**src/rtl/conv2_mac_sched.sv**
```systemverilog
// conv2_mac_sched
//
// Steps one shared 25-tap multiply-accumulate engine through every
// (input channel, filter) pair of a buffered 5x5x3 conv2 window. The engine
// is handed one pair per cycle. Its partial sums are accumulated across the
// channels of each filter. The result is emitted once per filter, scaled by
// 1/64 (arithmetic truncation). An end-of-frame strobe is raised on the last
// result of every WIN_PER_FRAME-th window.
//
// Ports:
//   clk         rising-edge clock
//   rst_n       asynchronous active-low reset
//   win_valid   window buffer holds a complete window (held stable until done)
//   win_ready   block is idle and can accept a window (combinational)
//   ch_sel      channel select to the shared engine
//   filt_sel    weight bank select to the shared engine
//   psum_in     signed partial sum from the engine for ch_sel/filt_sel
//   conv_out    scaled accumulated result, held between strobes
//   conv_filt   filter index belonging to conv_out
//   conv_valid  one-cycle strobe marking a new conv_out/conv_filt
//   busy        window in progress (registered)
//   frame_done  one-cycle strobe with the last result of a frame

module conv2_mac_sched #(
    parameter int NUM_CH        = 3,
    parameter int NUM_FILT      = 3,
    parameter int ACC_W         = 20,
    parameter int OUT_W         = 14,
    parameter int WIN_PER_FRAME = 64
) (
    input  logic                    clk,
    input  logic                    rst_n,
    input  logic                    win_valid,
    output logic                    win_ready,
    output logic [1:0]              ch_sel,
    output logic [1:0]              filt_sel,
    input  logic signed [ACC_W-1:0] psum_in,
    output logic [OUT_W-1:0]        conv_out,
    output logic [1:0]              conv_filt,
    output logic                    conv_valid,
    output logic                    busy,
    output logic                    frame_done
);

    localparam int CNT_W = (WIN_PER_FRAME > 1) ? $clog2(WIN_PER_FRAME) : 1;
    localparam logic [1:0]       LAST_CH   = 2'(NUM_CH - 1);
    localparam logic [1:0]       LAST_FILT = 2'(NUM_FILT - 1);
    localparam logic [CNT_W-1:0] LAST_WIN  = CNT_W'(WIN_PER_FRAME - 1);

    typedef enum logic {
        IDLE,
        ACCUM
    } state_t;

    state_t             state, state_next;
    logic [ACC_W-1:0]   acc, acc_next;
    logic [ACC_W-1:0]   acc_sum;
    logic [1:0]         ch_next, filt_next;
    logic [OUT_W-1:0]   out_next;
    logic [1:0]         cfilt_next;
    logic               valid_next;
    logic               fd_next;
    logic [CNT_W-1:0]   win_cnt, cnt_next;

    assign win_ready = (state == IDLE);

    // Two's complement sum that wraps silently on overflow.
    assign acc_sum = acc + psum_in;

    always_comb begin
        state_next = state;
        acc_next   = acc;
        ch_next    = ch_sel;
        filt_next  = filt_sel;
        out_next   = conv_out;
        cfilt_next = conv_filt;
        valid_next = 1'b0;
        fd_next    = 1'b0;
        cnt_next   = win_cnt;

        case (state)
            IDLE: begin
                ch_next   = 2'd0;
                filt_next = 2'd0;
                if (win_valid) begin
                    state_next = ACCUM;
                    acc_next   = '0;
                end
            end
            ACCUM: begin
                if (ch_sel != LAST_CH) begin
                    acc_next = acc_sum;
                    ch_next  = ch_sel + 2'd1;
                end else begin
                    // Top OUT_W bits of the sum: floor divide by 2^(ACC_W-OUT_W).
                    out_next   = acc_sum[ACC_W-1 -: OUT_W];
                    cfilt_next = filt_sel;
                    valid_next = 1'b1;
                    acc_next   = '0;
                    ch_next    = 2'd0;
                    if (filt_sel != LAST_FILT) begin
                        filt_next = filt_sel + 2'd1;
                    end else begin
                        filt_next  = 2'd0;
                        state_next = IDLE;
                        if (win_cnt == LAST_WIN) begin
                            cnt_next = '0;
                            fd_next  = 1'b1;
                        end else begin
                            cnt_next = win_cnt + 1'b1;
                        end
                    end
                end
            end
            default: state_next = IDLE;
        endcase
    end

    // busy is registered from the next state so it tracks state exactly.
    always_ff @(posedge clk or negedge rst_n) begin
        if (!rst_n) begin
            state      <= IDLE;
            acc        <= '0;
            ch_sel     <= 2'd0;
            filt_sel   <= 2'd0;
            conv_out   <= '0;
            conv_filt  <= 2'd0;
            conv_valid <= 1'b0;
            busy       <= 1'b0;
            frame_done <= 1'b0;
            win_cnt    <= '0;
        end else begin
            state      <= state_next;
            acc        <= acc_next;
            ch_sel     <= ch_next;
            filt_sel   <= filt_next;
            conv_out   <= out_next;
            conv_filt  <= cfilt_next;
            conv_valid <= valid_next;
            busy       <= (state_next == ACCUM);
            frame_done <= fd_next;
            win_cnt    <= cnt_next;
        end
    end

endmodule

```
**config.mk**
```make
export PLATFORM = ihp-sg13g2
export DESIGN_NAME = conv2_mac_sched
export DESIGN_NICKNAME = d
export VERILOG_FILES = /design/src/rtl/conv2_mac_sched.sv
export SDC_FILE = /design/constraint.sdc
export NUM_CORES = 1
export LEC_CHECK = 0
export ABC_AREA = 1
export BUFFER_PORTS_ARGS = -buffer_cell sg13g2_buf_2
export CAP_MARGIN = 20
export CORE_UTILIZATION = 45
export DETAILED_ROUTE_END_ITERATION = 10
export PLACE_DENSITY = 0.67
export SLEW_MARGIN = 20
export SYNTH_ARGS = -nofsm -noshare
export SYNTH_HDL_FRONTEND = slang
export SYNTH_SLANG_ARGS = --single-unit
```
**constraint.sdc**
```tcl
create_clock -name clk -period 3.05 [get_ports clk]
set_input_delay 0.1525 -clock clk [delete_from_list [all_inputs] [get_ports clk]]
set_output_delay 0.1525 -clock clk [all_outputs]
set_load 0.05 [all_outputs]
```
# Word level (Yosys, flattened, before mapping)
# Index checks and enable logic that the tools add are counted.
word_totals:
  out_inout_bits: 24
  word_cells: 42
  in_bits: 23
  regBits: 49
classes:
  n_reduce_logical: 2
  n_bitwise: 3
  n_eq_ne: 5
  n_mux: 19
  n_addsub: 4
op_table:
  columns: ["operator", "n"]
  rows:
  - ["20-bit two-way mux", 2]
  - ["20-bit case mux with 2 select lines", 1]
  - ["20-bit adder", 1]
  - ["1-bit two-way mux", 9]
  - ["2-bit inequality test, second input constant", 4]
  - ["2-bit case mux with 2 select lines", 2]
  - ["6-bit by 1-bit adder with 6-bit output, second input constant", 1]
  - ["6-bit equality test, second input constant", 1]
  - ["2-bit two-way mux", 3]
  - ["6-bit two-way mux", 1]
  - ["2-bit by 1-bit adder with 2-bit output, second input constant", 2]
  - ["1-bit NOT", 3]
  - ["3-bit AND reduction", 1]
  - ["1-bit case mux with 2 select lines", 1]
  - ["2-bit AND reduction", 1]

# Longest topological paths before layout
# Gate-level depths: netlist (run 1).
depth:
  depth_word: 5
  ltp_mapped: 25
  mapped_depth_nobuf: 25

# Worst setup path before layout (run 1)
# OpenSTA, ideal clock, no wires.
synth_path:
  kind: "register -> register"
  startpoint: "register state"
  endpoint: "register win_cnt[5]"
  path_slack_ns: 1.338
  stages_incl_launch_ff: 10
  required_time_ns: 2.927
  period_less_slack_ns: 1.712
  setup_time_ns: 0.123
  n_path_buf: 0
  arrival_time_ns: 1.589
  path_cell_list: "dfrbpq_1 > inv_1 > nor3_1 > nand2_1 > nor3_1 > nand2_1 > nor2b_1 > nand2_1 > nor2b_1 > xor2_1"
synth_via:
  elab_chain_len: 1
synth_rtl:
  columns: ["element", "line_no", "source"]
  rows:
  - ["start: declaration", "55", "state_t state, state_next;"]
  - ["start signal: assignment", "133", "state <= state_next;"]
  - ["3-bit AND reduction (no line)", null, null]
  - ["end signal: assignment", "142", "win_cnt <= cnt_next;"]
  - ["end: declaration", "63", "logic [CNT_W-1:0] win_cnt, cnt_next;"]
# Every way passes these cells.
# A chain may end at the register's enable or synchronous reset.

# Worst setup path after layout (run 1)
layout_path:
  startpoint: "register acc[0]"
  endpoint: "register acc[17]"
layout_via:
  elab_chain_len: 3
layout_rtl:
  columns: ["element", "line_no", "source"]
  rows:
  - ["start: declaration", "56", "logic [ACC_W-1:0] acc, acc_next;"]
  - ["start signal: assignment", "134", "acc <= acc_next;"]
  - ["20-bit adder", "68", "assign acc_sum = acc + psum_in;"]
  - ["20-bit two-way mux", "91", "if (ch_sel != LAST_CH) begin"]
  - ["20-bit case mux with 2 select lines", "81", "case (state)"]
# Every way passes these cells.

==> run_results.csv, run 1 <==
group,metric,value,unit
run_status,status,"finished clean",
sta,worstMarginPinSlew,460.9,ps
floorplanning,row_count,26,
cts,h-tree-depth,3,
worst_setup_path,cp_common_cell,"nand2_2",
worst_setup_path,start_kind,"flop",
yosys,netlist_instances,323,
worst_setup_path,path_cells,"nand2_2, o21ai_1, nand2_2, nand2_2, nand2_2, nand2_2, nand2_2, nand2_2, nand2_2, nand2_2, nand2_1, nand2_1, nand2_1, nand3_1, nand3_1, nand2_1, nand2_1, nand2_1, nand3_1, nand2b_2, nand2_1, nand3_1, nand3_1, nand2_1",
yosys,yosys.area.top_type,"dfrbpq_1",
worst_setup_path,end_kind,"flop",
detailed_routing,firstDrtPassIters,4,
place,place_ws,1219,ps
cells_and_area,final_util,53.45,%
flow_run,cap_violations,0,
yosys,synthTopCellsByArea,"dfrbpq_1 (51%), nand2_1 (11%), nor2_1 (6.1%), o21ai_1 (5.4%), nand2_2 (4.4%)",
sta,post-route-min-period,1816,ps
yosys,yosysWarnings,1,
sta,rsz0062_at_grt,"no",
yosys,synth.top_cell.area_share,50.63,%
global_route,grt_antenna_before_repair,0,
floorplanning,die_area,18950,µm²
floorplanning,die_w,137.6,µm
cts,cts-root-buf,"buf_4",
power_and_ir_drop,power.density,512.7,nW/µm²
detailed_routing,drt_iter0_drc,111,
worst_setup_path,crit_fanout,3,
yosys,synth.distinct_cells,22,
place,place.gp.congestion,0.4821,
detailed_routing,drc_errors,0,
cts,cts-hold-fix-buffers,0,
global_route,grt_pass1_wl,13020,µm
worst_setup_path,slowest_stage,"dfrbpq_1",
cells_and_area,drive_gt1_share,19.85,%
sta,drv_fanout,0,
power_and_ir_drop,p_leak,0.3167,µW
floorplanning,initial_core_util,47.18,%
sta,clock.fmax,550.7,MHz
worst_setup_path,worst-endpoint-arrival,1940,ps
worst_setup_path,slowest_delay,200,ps
hold_path,hold_class,"in2async",
sta,tns,0,ps
worst_setup_path,reg2reg_depth,24,
sta,hold_violations,0,
detailed_routing,postRouteAntennaNets,0,
cts,cts-resized-gates,0,
yosys,syn_area,4741,µm²
worst_setup_path,path_buf_inv,0,
global_route,grt-ovfl-total,0,
worst_setup_path,cpLargestDelayFamily,"simple AND/OR/NAND/NOR gates",
worst_setup_path,worstPathRequired,3170,ps
cts,cts_buffer_depth,2,
cts,cts_sinks,49,
cells_and_area,area_growth,13.28,%
yosys,ys_seq_area_share,50.63,%
cts,cts_setup_buffers,0,
floorplanning,io-pin-count,47,
worst_setup_path,critPathKind,"reg2reg",
sta,hold_ws,168.4,ps
cells_and_area,antennaDiodeCount,0,
cts,clk_pin_slew_worst_paths,50,ps
cells_and_area,nets,411,
floorplanning,die_h,137.6,µm
detailed_routing,wl_per_cell,20.35,µm
sta,fin_crit_sh,59.53,%
cts,cts_tree,"built",
place,port_buffers,46,
detailed_routing,post_drt_via_cell_ratio,5.580,
sta,setup_ws,1234,ps
sta,relSlewSlack,81.62,%
place,placed_area,5202,µm²
global_route,grt_max_degree,9,
yosys,synth-seq-cells,49,
cts,cts_buffers,9,
power_and_ir_drop,peakVddDrop,3.440,mV
floorplanning,nWellTaps,0,
global_route,grt_pass1_vias,2284,
global_route,grt_util_all_layers,6.003,%
sta,final-setup-viol-count,0,
detailed_routing,routed_wl,7998,µm
cells_and_area,finish.instance_area,5371,µm²
yosys,synthesis.nets,346,
sta,drv_slew,0,
worst_setup_path,cp.depth,24,
yosys,yosys_most_used_dff,"dfrbpq_1",
sta,fin_worst_skew,8.892,ps
yosys,syn_avg_cell_area,14.68,µm²
place,place_hpwl,6247,µm
floorplanning,core_area,10050,µm²
detailed_routing,vias,2193,
cts,clkLatencyLatePin,240,ps
==> placed cells by master (no fill, tap or decap), drive strengths merged <==
master	n
nand3b	1
nor3	4
inv	41
nand2b	2
xnor2	8
dfrbpq	49
o21ai	28
nor2b	5
a21oi	16
or2	6
and2	1
mux2	1
xor2	13
nand3	20
nor2	41
nand2	88
buf	69
==> stage by stage <==
step                      total power [µW]  cells
after floorplan                       2222    323
after global placement                2479    377
after detailed placement              2497    377
after CTS                             2769    393
after global routing                  2932    393
final                                 2754    393
==> flip-flops by register name, indices dropped and copies added (netlist names) <==
name        cells
conv_valid      1
filt_sel        2
ch_sel          2
state           1
acc            20
conv_filt       2
win_cnt         6
conv_out       14
frame_done      1
==> final timing paths <==
path	end	start	slack [ps]
setup / recovery	acc[17]$_DFFE_PN0P_	acc[0]$_DFFE_PN0P_	1230
hold / removal	acc[16]$_DFFE_PN0P_	rst_n	170
setup reg to reg	acc[17]$_DFFE_PN0P_	acc[0]$_DFFE_PN0P_	1230
hold reg to reg	win_cnt[5]$_DFFE_PN0P_	win_cnt[5]$_DFFE_PN0P_	280
max in group asynchronous	conv_out[12]$_DFFE_PN0P_	rst_n	2100
min in group clk	acc[0]$_DFFE_PN0P_	psum_in[0]	170
==> routing by layer <==
| layer | global-route usage (%) | vias to the layer above | wire, µm |
|---|---|---|---|
| Metal1 | - | 1191 | - |
| Metal2 | 14.75 | 974 | 4152 |
| Metal3 | 9.850 | 26 | 3724 |
| Metal4 | 0 | 2 | 118 |
| Metal5 | 0 | - | 2 |
==> final cells by class <==
type                       count  area, µm²
clock buffer                   9      130.6
clock inverter                 7      38.10
fill                         582       4678
inverter                      34      185.1
multi-input combinational    234       2097
sequential                    49       2400
timing repair buffer          60      518.9
==> where the power goes <==
group / switching [µW] / internal (µW)
Sequential: 110 / 1270
Combinational: 718 / 384
Clock: 153 / 116
==> synth_stat cells (2+ instances only) <==
cell and count:
xor2_1 13, a21oi_1 16, or2_2 2, buf_4 2, o21ai_1 28, nand2_1 69, dfrbpq_1 49, nor2_1 40
nor2b_1 5, xnor2_1 8, inv_1 34, nand3_1 20, buf_1 4, or2_1 4, nor3_1 4, nand2_2 19
==> cells by family after synthesis <==
logic type,count (synthesis),share of synthesized area [%]
and+or+nand+nor,168,29.01
DFF,49,50.63
buffers and inverters,40,5.128
AOI/OAI and AO/OA,44,8.419
muxes,1,0.3827
xor gates and xnor gates,21,6.429
Note: power is estimated with default switching activity, not from simulation.
==> run 2, diff against run 1 <==
Settings changed: ABC_AREA 1 to 0, PLACE_DENSITY 0.67 to 0.66.
Clock period 3.05 ns to 1.86 ns, I/O delays scaled along.
==> run 2 against run 1 <==
  * The run now ends with negative setup slack unresolved
  * Total power increased by 87%
  * Via count increased by 21%
  * Synthesized area grew 14%
  * Sequential power is 68% higher
  * Synthesized cell count grew 9.6%
  * Count of clock-buffer cells in the layout stayed put
  * Die area rose by 10%
  * Wire length is 25% higher
  * Utilization grew 1.2 points
  * Global-route usage increased by 0.74 points
  * Largest cell class is now multi-input combinational cells
==> run_results.csv, run 2 <==
group,metric,value,unit
run_status,status,"complete, but fails checks",
run_status,violations,"negative setup slack",
worst_setup_path,reg2reg_depth,11,
power_and_ir_drop,p_int,3269,µW
yosys,yosys.area.top_type,"dfrbpq_1",
yosys,syn_avg_cell_area,15.25,µm²
global_route,grt.metal3_usage,11.11,%
power_and_ir_drop,peakVddDrop,8.586,mV
worst_setup_path,end_kind,"flop",
worst_setup_path,cp_common_cell,"o21ai_1",
yosys,synth-simple-area-share,22.51,%
sta,post-route-min-period,1941,ps
detailed_routing,drc_errors,0,
detailed_routing,drt_iter0_drc,142,
cells_and_area,antennaDiodeCount,0,
cts,cts_buffers,9,
detailed_routing,route.layer.metal2.wl,5271,µm
yosys,synth.top_cell.area_share,44.46,%
worst_setup_path,regToRegStartpoint,"acc[0]$_DFFE_PN0P_",
detailed_routing,firstDrtPassIters,4,
sta,relSlewSlack,87.63,%
floorplanning,die_area,20890,µm²
yosys,ys_seq_area_share,44.46,%
detailed_routing,wl_per_cell,21.90,µm
floorplanning,die_h,144.5,µm
sta,drv_slew,0,
worst_setup_path,startpoint,"acc[0]$_DFFE_PN0P_",
power_and_ir_drop,sw_frac_of_total,36.63,%
place,port_buffers,46,
worst_setup_path,critPathCapture,"acc[19]$_DFFE_PN0P_",
cells_and_area,layout_common_cells,"o21ai_1 (61), buf_2 (50), nand2_1 (49)",
global_route,grt_antenna_before_repair,0,
detailed_routing,postRouteAntennaNets,0,
global_route,grt-ovfl-total,0,
worst_setup_path,start_kind,"flop",
floorplanning,io-pin-count,47,
cells_and_area,area_growth,16.73,%
yosys,synthXorXnorAreaFrac,10.48,%
worst_setup_path,crit_fanout,3,
floorplanning,row_count,28,
cts,cts_sinks,49,
worst_setup_path,r2r_end,"acc[19]$_DFFE_PN0P_",
global_route,grt_util_all_layers,6.743,%
hold_path,hold_class,"in2async",
power_and_ir_drop,power.density,818.6,nW/µm²
sta,hold_violations,0,
yosys,synth_comb_area_leader,"simple AND/OR/NAND/NOR gates",
cts,cts_buffer_depth,2,
worst_setup_path,r2r_slack,-80,ps
yosys,synth-seq-cells,49,
sta,setup_ws,-80.73,ps
cells_and_area,regMostFlops,"acc",
detailed_routing,routed_wl,9963,µm
sta,final-setup-viol-count,15,
sta,tns,-569.2,ps
power_and_ir_drop,p_sw,1890,µW
yosys,netlist_top_cells_count,"o21ai_1 (61), dfrbpq_1 (49), nand2_1 (49)",
yosys,synthesis.nets,377,
cts,cts-hold-fix-buffers,0,
place,place_hpwl,7717,µm
yosys,netlist_instances,354,
detailed_routing,wl_metal3,4582,µm
floorplanning,die_w,144.5,µm
cts,cts-root-buf,"buf_4",
flow_run,cap_violations,0,
cells_and_area,layout_commonest_cell,"o21ai_1",
cells_and_area,top_regs,"acc: 20 flops, conv_out: 14 flops, win_cnt: 6 flops",
power_and_ir_drop,p_seq_share,45.0,%
yosys,yosys_most_used_dff,"dfrbpq_1",
floorplanning,initial_core_util,46.82,%
worst_setup_path,slowest_delay,210,ps
sta,hold_ws,86.15,ps
cts,clk_pin_slew_worst_paths,50,ps
cells_and_area,nets,473,
detailed_routing,vias,2658,
worst_setup_path,critPathKind,"reg2reg",
floorplanning,nWellTaps,0,
yosys,yosysWarnings,1,
worst_setup_path,worstPathRequired,1980,ps
yosys,synthTopCellsByArea,"dfrbpq_1 (44%), o21ai_1 (10%), nand2_1 (6.6%), xnor2_1 (5.4%), xor2_1 (5.1%)",
cells_and_area,drive_gt1_share,15.60,%
power_and_ir_drop,combPwrFrac,46.7,%
yosys,synth_mux_area_share,1.008,%
cells_and_area,largest_reg_flops,20,
cts,clkLatencyLatePin,240,ps
sta,rsz0062_at_grt,"yes",
yosys,synth.distinct_cells,29,
power_and_ir_drop,clockPowerShare,8.3,%
global_route,grtUsagemetal2,16.50,%
sta,worstMarginPinSlew,310.1,ps
cts,cts_tree,"built",
power_and_ir_drop,p_leak,0.3501,µW
cts,h-tree-depth,3,
global_route,grt_max_degree,9,
sta,fin_worst_skew,7.247,ps
global_route,grt_pass1_wl,16620,µm
global_route,use_metal4,0,%
place,place.gp.congestion,0.4739,
sta,clock.fmax,515.3,MHz
yosys,synth_compound_area_share,18.68,%
detailed_routing,post_drt_via_cell_ratio,5.842,
yosys,synth.most_common_cell,"o21ai_1",
global_route,grt_pass1_vias,2812,
worst_setup_path,worst-endpoint-arrival,2060,ps
yosys,syn_area,5400,µm²
global_route,busiest_layer,"Metal2",
floorplanning,core_area,11530,µm²
sta,fin_crit_sh,104.3,%
detailed_routing,dr_wl_metal4,109,µm
sta,drv_fanout,0,
worst_setup_path,slowest_stage,"a221oi_1",
worst_setup_path,path_cells,"a21o_1, a221oi_1, o21ai_1, a221oi_1, o21ai_1, a22oi_1, nor4_1, nor4_2, xnor2_1, o21ai_1, a21o_1",
[run 2: changes by cell type in the layout (fill, tap and decap cells not counted), moves of 16 or more]
cell / previous run / this run
a21o_1: 0 / 19
buf_1: 14 / 46
inv_1: 41 / 20
nand2_1: 69 / 49
nand2_2: 19 / 0
nor2_1: 40 / 24
o21ai_1: 28 / 61
[run 2: power groups by stage]
stage | combinational (µW) | sequential, µW | clock [µW]
after detailed placement | 2300 | 2350 | 0
after global routing | 2670 | 2380 | 486
after global placement | 2250 | 2330 | 0
after floorplan | 1400 | 2620 | 0
final | 2410 | 2320 | 428
after CTS | 2370 | 2330 | 444
[run 2: worst min-delay path by stage]
stage	startpoint	end	slack, ps	depth (start not counted)
2_1_floorplan	rst_n	acc[10]$_DFFE_PN0P_	190	0
3_3_place_gp	win_cnt[5]$_DFFE_PN0P_	win_cnt[5]$_DFFE_PN0P_	270	1
3_5_place_dp	win_cnt[5]$_DFFE_PN0P_	frame_done$_DFF_PN0_	270	2
4_1_cts	rst_n	ch_sel[0]$_DFF_PN0_	80	1
5_1_grt	rst_n	ch_sel[0]$_DFF_PN0_	70	1
6_report	rst_n	ch_sel[0]$_DFF_PN0_	90	1
[run 2: timing repair]
item | in CTS | in global routing
endpoints found under the setup margin | 14 | 21
setup buffers | 10 | 6
pin swaps | 13 | 15
gates resized for setup | 6 | 4
[run 2: stage by stage]
step | utilization, % | total power, µW | setup slack (ps) | std cells | cell area, µm²
6_report | 54.66 | 5160 | -80.73 | 455 | 6303
4_1_cts | 54.20 | 5141 | -84.38 | 449 | 6251
2_1_floorplan | - | 4027 | -24.15 | 354 | 5407
5_1_grt | 54.66 | 5530 | -279.5 | 455 | 6303
3_3_place_gp | 52.05 | 4581 | -35.96 | 425 | 6002
3_5_place_dp | 52.05 | 4648 | -81.22 | 425 | 6002
[run 2: cell families (layout without fill, tap and decap cells)]
| kind of cell | count (synthesis) | after routing |
|---|---|---|
| compound gates | 100 | 100 |
| xor+xnor | 39 | 39 |
| buf+inv | 24 | 125 |
| flops | 49 | 49 |
| mux | 3 | 3 |
| simple gates | 139 | 139 |
[run 2: worst max-delay path, delay by kind of cell (launching register included)]
family | cells | cell delay [ps]
simple gates | 2 | 290
flops | 1 | 200
xor+xnor | 1 | 160
compound gates | 8 | 1190
[run 2: cell type report]
cell class / count / area [µm²]
Clock buffer: 9 / 130.6
Clock inverter: 7 / 38.10
Fill cell: 691 / 5229
Inverter: 13 / 70.76
Multi-Input combinational cell: 281 / 2872
Sequential cell: 49 / 2404
Timing Repair Buffer: 96 / 787.5
[run 2: per-layer routing]
layer / share of wire, % / up-vias
Metal2: 53 / 1172
Metal1: - / 1457
Metal3: 46 / 29
Metal4: 1.1 / 0
Metal5: 0 / -
